### src/rtl/division_seq.sv
// division_seq: multi-cycle restoring divider with signed/unsigned modes and a fixed latency.
// Ports:
//   clk, rst          - clock; asynchronous active-high reset
//   i_start           - request pulse, accepted only in IDLE or DONE
//   i_signed          - 1 = two's-complement operands, 0 = unsigned
//   i_dividend        - dividend (WIDTH bits)
//   i_divisor         - divisor (WIDTH bits)
//   o_busy            - high while iterating (CALC) or sign-fixing (FIX)
//   o_done            - one-cycle pulse while the results are fresh
//   o_quotient        - quotient, held until the next completion
//   o_remainder       - remainder, held until the next completion
//   o_div_zero        - last completed division had a zero divisor
//   o_overflow        - last completed division was signed MIN / -1
module division_seq #(
    parameter int WIDTH = 8
) (
    input  logic             clk,
    input  logic             rst,
    input  logic             i_start,
    input  logic             i_signed,
    input  logic [WIDTH-1:0] i_dividend,
    input  logic [WIDTH-1:0] i_divisor,
    output logic             o_busy,
    output logic             o_done,
    output logic [WIDTH-1:0] o_quotient,
    output logic [WIDTH-1:0] o_remainder,
    output logic             o_div_zero,
    output logic             o_overflow
);
    localparam int CW = $clog2(WIDTH + 1);

    typedef enum logic [1:0] {IDLE, CALC, FIX, DONE} state_t;

    state_t           state_q, state_d;
    logic [CW-1:0]    cnt_q, cnt_d;
    logic [WIDTH-1:0] quo_q, quo_d;
    logic [WIDTH-1:0] rem_q, rem_d;
    logic [WIDTH-1:0] dvs_q, dvs_d;
    logic             neg_quo_q, neg_quo_d;
    logic             neg_rem_q, neg_rem_d;
    logic             dz_q, dz_d;
    logic             ovf_q, ovf_d;
    logic [WIDTH-1:0] quotient_q, quotient_d;
    logic [WIDTH-1:0] remainder_q, remainder_d;
    logic             div_zero_q, div_zero_d;
    logic             overflow_q, overflow_d;

    logic             accept;
    logic             a_neg, b_neg;
    logic [WIDTH-1:0] mag_a, mag_b;
    logic [WIDTH:0]   shifted;
    logic             fits;

    assign accept = i_start && (state_q == IDLE || state_q == DONE);

    always_ff @(posedge clk or posedge rst) begin
        if (rst) begin
            state_q <= IDLE;
        end else begin
            state_q <= state_d;
        end
    end

    always_comb begin
        state_d = state_q;
        case (state_q)
            IDLE:    state_d = accept ? CALC : IDLE;
            CALC:    state_d = (cnt_q == CW'(WIDTH - 1)) ? FIX : CALC;
            FIX:     state_d = DONE;
            default: state_d = accept ? CALC : IDLE;
        endcase
    end

    always_comb begin
        o_busy      = (state_q == CALC) || (state_q == FIX);
        o_done      = (state_q == DONE);
        o_quotient  = quotient_q;
        o_remainder = remainder_q;
        o_div_zero  = div_zero_q;
        o_overflow  = overflow_q;
    end

    // Magnitudes stay WIDTH-bit unsigned so that -2^(WIDTH-1) maps to 2^(WIDTH-1) exactly.
    always_comb begin
        a_neg   = i_signed && i_dividend[WIDTH-1];
        b_neg   = i_signed && i_divisor[WIDTH-1];
        mag_a   = a_neg ? -i_dividend : i_dividend;
        mag_b   = b_neg ? -i_divisor : i_divisor;
        // Partial remainder is below the divisor, so the shifted value needs one extra bit;
        // when it fits, the difference again fits in WIDTH bits.
        shifted = {rem_q, quo_q[WIDTH-1]};
        fits    = shifted >= {1'b0, dvs_q};
    end

    always_comb begin
        cnt_d       = cnt_q;
        quo_d       = quo_q;
        rem_d       = rem_q;
        dvs_d       = dvs_q;
        neg_quo_d   = neg_quo_q;
        neg_rem_d   = neg_rem_q;
        dz_d        = dz_q;
        ovf_d       = ovf_q;
        quotient_d  = quotient_q;
        remainder_d = remainder_q;
        div_zero_d  = div_zero_q;
        overflow_d  = overflow_q;
        if (accept) begin
            cnt_d     = '0;
            quo_d     = mag_a;
            rem_d     = '0;
            dvs_d     = mag_b;
            dz_d      = (i_divisor == '0);
            // A zero divisor must keep the all-ones quotient, so it is never negated.
            neg_quo_d = (a_neg != b_neg) && (i_divisor != '0);
            neg_rem_d = a_neg;
            ovf_d     = i_signed && (i_dividend == {1'b1, {(WIDTH-1){1'b0}}}) && (&i_divisor);
        end else if (state_q == CALC) begin
            cnt_d = cnt_q + CW'(1);
            quo_d = {quo_q[WIDTH-2:0], fits};
            rem_d = fits ? shifted[WIDTH-1:0] - dvs_q : shifted[WIDTH-1:0];
        end else if (state_q == FIX) begin
            quotient_d  = neg_quo_q ? -quo_q : quo_q;
            remainder_d = neg_rem_q ? -rem_q : rem_q;
            div_zero_d  = dz_q;
            overflow_d  = ovf_q;
        end
    end

    always_ff @(posedge clk or posedge rst) begin
        if (rst) begin
            cnt_q       <= '0;
            quo_q       <= '0;
            rem_q       <= '0;
            dvs_q       <= '0;
            neg_quo_q   <= 1'b0;
            neg_rem_q   <= 1'b0;
            dz_q        <= 1'b0;
            ovf_q       <= 1'b0;
            quotient_q  <= '0;
            remainder_q <= '0;
            div_zero_q  <= 1'b0;
            overflow_q  <= 1'b0;
        end else begin
            cnt_q       <= cnt_d;
            quo_q       <= quo_d;
            rem_q       <= rem_d;
            dvs_q       <= dvs_d;
            neg_quo_q   <= neg_quo_d;
            neg_rem_q   <= neg_rem_d;
            dz_q        <= dz_d;
            ovf_q       <= ovf_d;
            quotient_q  <= quotient_d;
            remainder_q <= remainder_d;
            div_zero_q  <= div_zero_d;
            overflow_q  <= overflow_d;
        end
    end
endmodule

### config.mk
export PLATFORM = ihp-sg13g2
export DESIGN_NAME = division_seq
export DESIGN_NICKNAME = d
export VERILOG_FILES = /design/src/rtl/division_seq.sv
export SDC_FILE = /design/constraint.sdc
export NUM_CORES = 1
export LEC_CHECK = 0
export ABC_AREA = 1
export BUFFER_PORTS_ARGS = -buffer_cell sg13g2_buf_4
export CORE_ASPECT_RATIO = 0.75
export CORE_MARGIN = 25
export CORE_UTILIZATION = 52
export DETAILED_ROUTE_END_ITERATION = 12
export GPL_TIMING_DRIVEN = 1
export MAX_ROUTING_LAYER = Metal4
export PLACE_DENSITY = 0.77
export SLEW_MARGIN = 10
export SYNTH_ARGS = -nofsm -noshare
export SYNTH_HDL_FRONTEND = slang
export SYNTH_SLANG_ARGS = --single-unit
### constraint.sdc
create_clock -name clk -period 1.3 [get_ports clk]
set_input_delay 0.26 -clock clk [delete_from_list [all_inputs] [get_ports clk]]
set_output_delay 0.26 -clock clk [all_outputs]
set_load 0.02 [all_outputs]
* Yosys cells after proc, flatten, opt, wreduce, memory -nomap -nowiden
Index checks and enable logic that the tools add are counted.
** Storage, ports and cells
- Input bits :: 20
- Memory bits (writable) :: 0
- Memories kept :: 0
- Flip-flop bits (word level) :: 52
- Latch bits :: 0
- Logic and storage cells :: 56
- Output and inout port bits :: 20
- Memory bits (read-only) :: 0
** Operators by class
- Divide/modulo/power cells :: 0
- Bitwise operators :: 2
- Reductions and logical operators :: 14
- Eq/ne operators :: 6
- Mux-type cells :: 14
- Add/sub/neg operators :: 6
- Order comparisons :: 1
- Shift-type cells :: 0
- Multiply operators :: 0
** Operator list (count)
- $mux W8 :: 9
- $neg A8 Y8 :: 4
- $ge A9 B8 Y1 :: 1
- $eq A8 B8 Y1 const B :: 1
- $logic_not A8 Y1 :: 1
- $mux W4 :: 2
- $reduce_and A8 Y1 :: 1
- $reduce_bool A8 Y1 :: 1
- $sub A8 B8 Y8 :: 1
- $logic_and A1 B1 Y1 :: 6
- $add A4 B1 Y4 const B :: 1
- $eq A2 B2 Y1 const B :: 2
- $eq A4 B3 Y1 const B :: 1
- $pmux W2 S2 :: 1
- $reduce_and A3 Y1 :: 1
- $eq A2 B1 Y1 const B :: 1
- $logic_not A2 Y1 :: 1
- $logic_or A1 B1 Y1 :: 2
- $mux W2 :: 1
- $not A1 Y1 :: 2
- $reduce_bool A2 Y1 :: 1
- $mux W1 :: 1
- $ne A1 B1 Y1 :: 1

* Depth between registers and ports, before layout
Gate-level depths: netlist of run 1.
- Depth in word-level cells :: 5
- Gate-level depth with buffers :: 16
- Mapped depth without buffers :: 16

* Least setup slack after synthesis of run 1
Ideal clock, no wire load.
- Path kind :: flip-flop to flip-flop
- Start :: register rem_q[0]
- End :: register quo_q[0]
- Required time :: 1178 ps
- Period minus slack after synthesis :: 1284 ps
- Path slack :: 16 ps
- Buffers on the path :: 1
- Arrival time :: 1161 ps
- Cell stages (with the launch flop) :: 16
- Library setup time :: 122 ps
- Path through :: dfrbpq_1 > inv_4 > nand2_2 > a21oi_2 > nand2_2 > nand3_1 > nand2_2 > nand2_2 > nand2_2 > nand2_2 > nand3_1 > nand3_1 > nand2_2 > buf_8 > o21ai_1 > o21ai_1
** Between the ends
- Cells in the longest elaborated chain, start to end :: 3
** Ends and longest elaborated chain
- from (decl) :: line 37 : logic [WIDTH-1:0] rem_q, rem_d;
- from (signal assigned) :: line 147 : rem_q <= rem_d;
- $ge A9 B8 Y1 :: line 92 : fits = shifted >= {1'b0, dvs_q};
- $mux W8 :: line 118 : end else if (state_q == CALC) begin
- $mux W8 :: line 108 : if (accept) begin
- to (signal assigned) :: line 146 : quo_q <= quo_d;
- to (decl) :: line 36 : logic [WIDTH-1:0] quo_q, quo_d;
No other way between the ends. The select of a mux whose other input is x is not followed.
A chain may end at the register's enable or synchronous reset.

* Worst setup path in the final report of run 1
- Start :: register dvs_q[1]
- End :: register rem_q[3]
** Between the ends
- Cells in the longest elaborated chain, start to end :: 4
- Elaborated cells on any way between the ends :: 5
- Those cells by class :: add/sub: 1; order compare: 1; mux: 3
** Ends and longest elaborated chain
- from (decl) :: line 38 : logic [WIDTH-1:0] dvs_q, dvs_d;
- from (signal assigned) :: line 148 : dvs_q <= dvs_d;
- $sub A8 B8 Y8 or $ge A9 B8 Y1 (tied branches) :: line 121, 92
- $mux W8 * :: line 121 : rem_d = fits ? shifted[WIDTH-1:0] - dvs_q : shifted[WIDTH-1:0];
- $mux W8 * :: line 118
- $mux W8 * :: line 108
Every way passes the cells marked *; elsewhere a longest branch is shown, timed or not. The select of a mux whose other input is x is not followed.

==> impl_metrics.yaml, run 1 <==
placed_design:
  placed_cells: 439
  gp_congestion: 0.616
  postPlaceCellArea_um2: 6100
  portBuffers: 39
  dp_slack_ns: -0.0517
  dpl.hpwl_mm: 7.75
timing:
  slew_headroom: 0.911
  hold_violations: 0
  fmax_mhz: 704
  setup_viol: 9
  drv_fanout: 0
  worstMarginPinSlew_ns: 0.223
  final.setup_skew_ns: 0.00604
  fin_crit_sh: 1.09
  rsz0062_at_grt: "true"
  final_max_slew_viol_count: 0
  finalCriticalPeriod_ns: 1.42
  worst_slack_ns: -0.121
  whs_ns: 0.210
die:
  fp.dieW_um: 166
  die_y_um: 137
  rows: 22
  start_util: 0.549
  core-area_um2: 9580
  ios: 40
  dieArea_um2: 22800
  taps: 0
critical_path:
  critPathLaunchType: "flop"
  crit_type: "flop to flop"
  arrival_ns: 1.54
  required_ns: 1.42
  end_kind: "flop"
  crit_fanout: 7
hold_path:
  hold_path.class: "primary input to flop"
yosys:
  synth_seq_area_share: 0.484
  yosys_warnings: 1
  synth_seq_cells: 52
  avgSynthCellArea_um2: 14.5
  synth_top_cell_by_area: "dfrbpq_1"
  synth_top_area_share: 0.484
  syn-num-nets: 382
  netlist_area_um2: 5260
  synth_area_leaders: "dfrbpq_1 48%, o21ai_1 7.9%, xnor2_1 6.9%, nand2_1 6.8%, a21oi_1 6.7%"
  synth_cell_types: 27
  syn_inst: 362
clock_network:
  clock_sinks: 52
  cts_tree: "done"
  h-tree-depth: 3
  insertion_delay_ns: 0.23
  ctsHoldBuffers: 0
  clock-root-buffer: "buf_4"
  clk_pin_slew_ns: 0.05
  cts-buffers-inserted: 9
  cts.path.max_buffers: 2
global_routing:
  grt_antenna_before_repair: 0
  track_usage: 0.0853
  grt_pass1_vias: 2751
  grt_pass1_wl_mm: 16.4
  grt_max_degree: 9
  grt.overflow.total: 0
pwr:
  combPwrFrac: 0.468
  clock_power_share: 0.075
  intPower_mw: 5.25
  vdd_drop_max_mv: 18.9
  power.switching_mw: 2.72
  p_seq_frac: 0.457
  p_leak_nw: 229
  design_power_total_mw: 7.96
  power_density_nw_per_um2: 1210
  p_sw_frac: 0.341
drt:
  drc: 0
  wl_per_cell_um: 21.5
  drtIter0Drc: 184
  routed_wl_mm: 10.4
  firstDrtPassIters: 4
  via_per_inst: 5.80
  ant_nets: 0
  vias: 2815
cells_and_area:
  final_cell_count_no_fill: 485
  area_growth_pct: 24.8
  fin_area_um2: 6560
  drive_gt1_frac: 0.177
  layout_common_cells: "72 x buf_1, 49 x buf_4, 48 x inv_1, 47 x nand2_1, 47 x dfrbpq_1"
  fin_nets: 503
  diodes: 0
  final_common_cell: "buf_1"
run:
  maxCapViolations: 0
outcome:
  status: "finished with violations"
  violations: "setup timing"
flip-flops by register name, indices dropped and copies added (netlist names):
register / flops
cnt_q: 4
dvs_q: 8
dz_q: 1
neg_quo_q: 1
neg_rem_q: 1
o_div_zero: 1
o_overflow: 1
o_quotient: 8
o_remainder: 8
ovf_q: 1
quo_q: 8
rem_q: 8
state_q: 2
cells in the mapped netlist (all sizes together):
library cell  count
nor3              3
nor4              1
nand2            57
a22oi             5
nand2b           10
nor2             39
mux2              1
dfrbpq           52
o21ai            46
nand3            13
or2               1
nor2b             2
a21o              2
nand4             1
a21oi            43
xor2              2
buf               9
nand3b            1
xnor2            25
inv              49
area by class of cell:
cell class                 instances  area (µm²)
clock buffer                       9         131
fill                             477        3020
clock inverter                     4        21.8
sequential                        52        2560
inverter                          49         283
timing repair buffer             119        1200
multi-input combinational        252        2380
cell families after synthesis:
| group | share of synthesized area |
|---|---|
| buf+inv | 0.0687 |
| simple gates | 0.196 |
| compound gates | 0.173 |
| mux | 0.00345 |
| xor+xnor | 0.0745 |
| flops | 0.484 |
power groups by stage:
stage	Clock, mW	Sequential (mW)	Combinational, mW
5_1_grt	0.663	3.71	4.12
2_1_floorplan	0	3.76	2.01
4_1_cts	0.610	3.63	3.58
3_3_place_gp	0	3.62	3.09
3_5_place_dp	0	3.64	3.18
6_report	0.599	3.64	3.73
per-stage QoR:
stage                TNS (ns)  utilization
detailed placement     -0.219        0.637
CTS                   -0.0720        0.680
finish                 -0.972        0.685
global placement    -0.000684        0.637
floorplan                   0            -
global route            -2.10        0.685
path summary, 6_finish.rpt:
kind | endpoint | slack [ns] | depth (start not counted) | startpoint
setup / recovery | rem_q[3] | -0.12 | 14 | dvs_q[1]
hold / removal | dvs_q[7] | 0.21 | 3 | i_divisor[7]
setup reg to reg | rem_q[3] | -0.12 | 14 | dvs_q[1]
hold reg to reg | o_remainder[0] | 0.30 | 2 | o_remainder[0]
max in group asynchronous | o_remainder[4] | 0.66 | 4 | rst
min in group asynchronous | state_q[1] | 0.35 | 3 | rst
per-layer routing:
metal / vias up / wire length, µm / track usage / share of wire
Metal5: - / 0 / - / 0
Metal4: 0 / 601 / 0.000772 / 0.058
Metal3: 99 / 5140 / 0.108 / 0.49
Metal2: 1257 / 4690 / 0.140 / 0.45
Metal1: 1459 / - / - / -
worst max-delay path, cell delays in order (launching register included):
cell and delay, ns:
dfrbpq_2 0.22, nand2_2 0.07, a21oi_2 0.10, nand2_2 0.08, nand3_1 0.06, nand2_2 0.06
nand2_2 0.04, nand2_2 0.06, nand2_2 0.04, nand3_1 0.10, nand3_1 0.09, nand2_2 0.10
buf_8 0.11, o21ai_1 0.10, nand2_1 0.07
what timing repair did:
| action | CTS | global route |
|---|---|---|
| endpoints found under the setup margin | 9 | 18 |
| setup buffers | 28 | 5 |
| gates resized for setup | 12 | 6 |
| pin swaps | 5 | 6 |
(Power assumes the default switching activity.)
==> run 2: changes to the inputs <==
--- a/config.mk
+++ b/config.mk
@@ -9,11 +9,12 @@
 export BUFFER_PORTS_ARGS = -buffer_cell sg13g2_buf_4
 export CORE_ASPECT_RATIO = 0.75
 export CORE_MARGIN = 25
-export CORE_UTILIZATION = 52
+export CORE_UTILIZATION = 54
+export CTS_BUF_LIST = sg13g2_buf_4
 export DETAILED_ROUTE_END_ITERATION = 12
 export GPL_TIMING_DRIVEN = 1
 export MAX_ROUTING_LAYER = Metal4
-export PLACE_DENSITY = 0.77
+export PLACE_DENSITY = 0.8
 export SLEW_MARGIN = 10
 export SYNTH_ARGS = -nofsm -noshare
 export SYNTH_HDL_FRONTEND = slang
==> run 2 against run 1 <==
Effect of this change: cell count is 2.1% lower; core utilization is 0.81 points higher; wire length is 0.29% higher; global-route usage is 0.47 points higher; maximum frequency is 1.2% lower; the run still ends with setup timing unresolved; sequential share of layout area is 0.14 points higher; register-to-register slack worse by 0.02 ns; worst hold slack better by 0.0035 ns.
==> impl_metrics.yaml, run 2 (synthesized netlist as in run 1, its figures left out) <==
outcome:
  status: "finished with violations"
  violations: "setup timing"
drt:
  wl_per_cell_um: 22.0
  firstDrtPassIters: 4
  routed_wl_mm: 10.5
  ant_nets: 0
  drc: 0
  drtIter0Drc: 160
  vias: 2755
  via_per_inst: 5.80
clock_network:
  clock_sinks: 52
  ctsHoldBuffers: 0
  clock-root-buffer: "buf_4"
  insertion_delay_ns: 0.24
  cts.path.max_buffers: 2
  cts-buffers-inserted: 9
  clk_pin_slew_ns: 0.05
  h-tree-depth: 3
  cts_tree: "done"
timing:
  worstMarginPinSlew_ns: 0.228
  tns_ns: -1.09
  rsz0062_at_grt: "true"
  drv_fanout: 0
  finalCriticalPeriod_ns: 1.44
  setup_viol: 9
  hold_violations: 0
  fin_crit_sh: 1.11
  final_max_slew_viol_count: 0
  fmax_mhz: 695
  final.setup_skew_ns: 0.00634
  slew_headroom: 0.909
  worst_slack_ns: -0.138
  whs_ns: 0.214
global_routing:
  track_usage: 0.0901
  grt_max_degree: 9
  grt.overflow.total: 0
  grt_pass1_vias: 2825
  grt_pass1_wl_mm: 16.3
  grt_antenna_before_repair: 0
die:
  dieArea_um2: 22200
  rows: 22
  core-area_um2: 9420
  start_util: 0.558
  die_y_um: 135
  ios: 40
  taps: 0
  fp.dieW_um: 164
placed_design:
  dpl.hpwl_mm: 8.04
  placed_cells: 440
  gp_congestion: 0.619
  portBuffers: 39
  dp_slack_ns: -0.0884
  postPlaceCellArea_um2: 6130
pwr:
  intPower_mw: 5.25
  vdd_drop_max_mv: 13.0
  p_leak_nw: 220
  design_power_total_mw: 7.94
  clock_power_share: 0.075
  p_sw_frac: 0.339
  power_density_nw_per_um2: 1220
  combPwrFrac: 0.466
  p_seq_frac: 0.459
  power.switching_mw: 2.70
critical_path:
  end_kind: "flop"
  critical-path-top-delay-family: "simple AND/OR/NAND/NOR gates"
  worstRegToRegCells: 16
  required_ns: 1.42
  critPathLaunchType: "flop"
  rr_startpoint: "rem_q[0]"
  cpMaxStageDelayCell: "dfrbpq_2"
  path_depth: 16
  crit_chain: "inv_4 > nand2_2 > a21oi_2 > nand2_2 > nand3_1 > nand2_2 > nand2_2 > nand2_2 > nand2_2 > nand3_1 > nand3_1 > nand2_2 > buf_8 > a21oi_2 > o21ai_1 > nand2_1"
  crit_fanout: 6
  r2r_setup_slack_ns: -0.14
  cp-startpoint: "rem_q[0]"
  critPathMaxStageDelay_ns: 0.20
  arrival_ns: 1.55
  worst_path_most_repeated_cell: "nand2_2"
  crit_buf_inv: 2
  rr_endpoint: "rem_q[2]"
  crit_end: "rem_q[2]"
  crit_type: "flop to flop"
cells_and_area:
  fin_nets: 493
  n_fill_cell: 468
  layout_common_cells: "57 x buf_1, 49 x dfrbpq_1, 48 x buf_4, 47 x inv_1, 47 x nand2_1"
  final_common_cell: "buf_1"
  area_growth_pct: 24.2
  diodes: 0
  fin_area_um2: 6530
  final_cell_count_no_fill: 475
  fin_util: 0.693
  drive_gt1_frac: 0.189
run:
  maxCapViolations: 0
hold_path:
  hold_path.class: "primary input to flop"
[run 2: cell types whose count changed in the layout (fill, tap and decap cells not counted), moves of 2 or more]
cell and change:
buf_2 +3, buf_8 +3, dfrbpq_1 +2, a21oi_1 +2, a21oi_2 -2, inv_2 +2, buf_1 -15, dfrbpq_2 -2
[run 2: how the worst min path moves through the flow]
stage / cells past startpoint / from / end
floorplan: 2 / dz_q / dz_q
finish: 3 / i_divisor[7] / dvs_q[7]
global placement: 2 / o_div_zero / o_div_zero
CTS: 3 / i_divisor[7] / dvs_q[7]
global route: 3 / i_divisor[7] / dvs_q[7]
detailed placement: 2 / o_quotient[4] / o_quotient[4]
[run 2: final cells by class]
cell class	instances	area, µm²	share of cell area
clock buffer	9	131	0.0200
clock inverter	4	21.8	0.00333
inverter	49	281	0.0431
multi-input combinational	252	2380	0.364
sequential	52	2550	0.391
timing repair buffer	109	1170	0.179
[run 2: worst reg2reg max path, stage by stage, from the launching register on]
cell and delay [ns]:
dfrbpq_2 0.20, inv_4 0.04, nand2_2 0.06, a21oi_2 0.10
nand2_2 0.07, nand3_1 0.07, nand2_2 0.06, nand2_2 0.04
nand2_2 0.06, nand2_2 0.04, nand3_1 0.09, nand3_1 0.08
nand2_2 0.13, buf_8 0.12, a21oi_2 0.07, o21ai_1 0.06
nand2_1 0.04
[run 2: per-layer routing]
| layer | up-vias | track usage | wire, µm |
|---|---|---|---|
| Metal1 | 1438 | - | - |
| Metal2 | 1240 | 0.146 | 4910 |
| Metal5 | - | - | 0 |
| Metal3 | 77 | 0.115 | 5180 |
| Metal4 | 0 | 0.00125 | 369 |
[run 2: repair_timing]
item,4_1_cts,5_1_grt
setup buffers,13,10
endpoints found under the setup margin,9,21
pin swaps,4,6
gates resized for setup,5,14
hold endpoints to repair,0,0
[run 2: power groups by stage]
stage	clock, mW	combinational, mW	sequential, mW
after floorplan	0	2.01	3.76
after global placement	0	3.16	3.63
after detailed placement	0	3.27	3.66
after CTS	0.608	3.42	3.64
after global routing	0.674	4.11	3.71
final	0.599	3.70	3.64
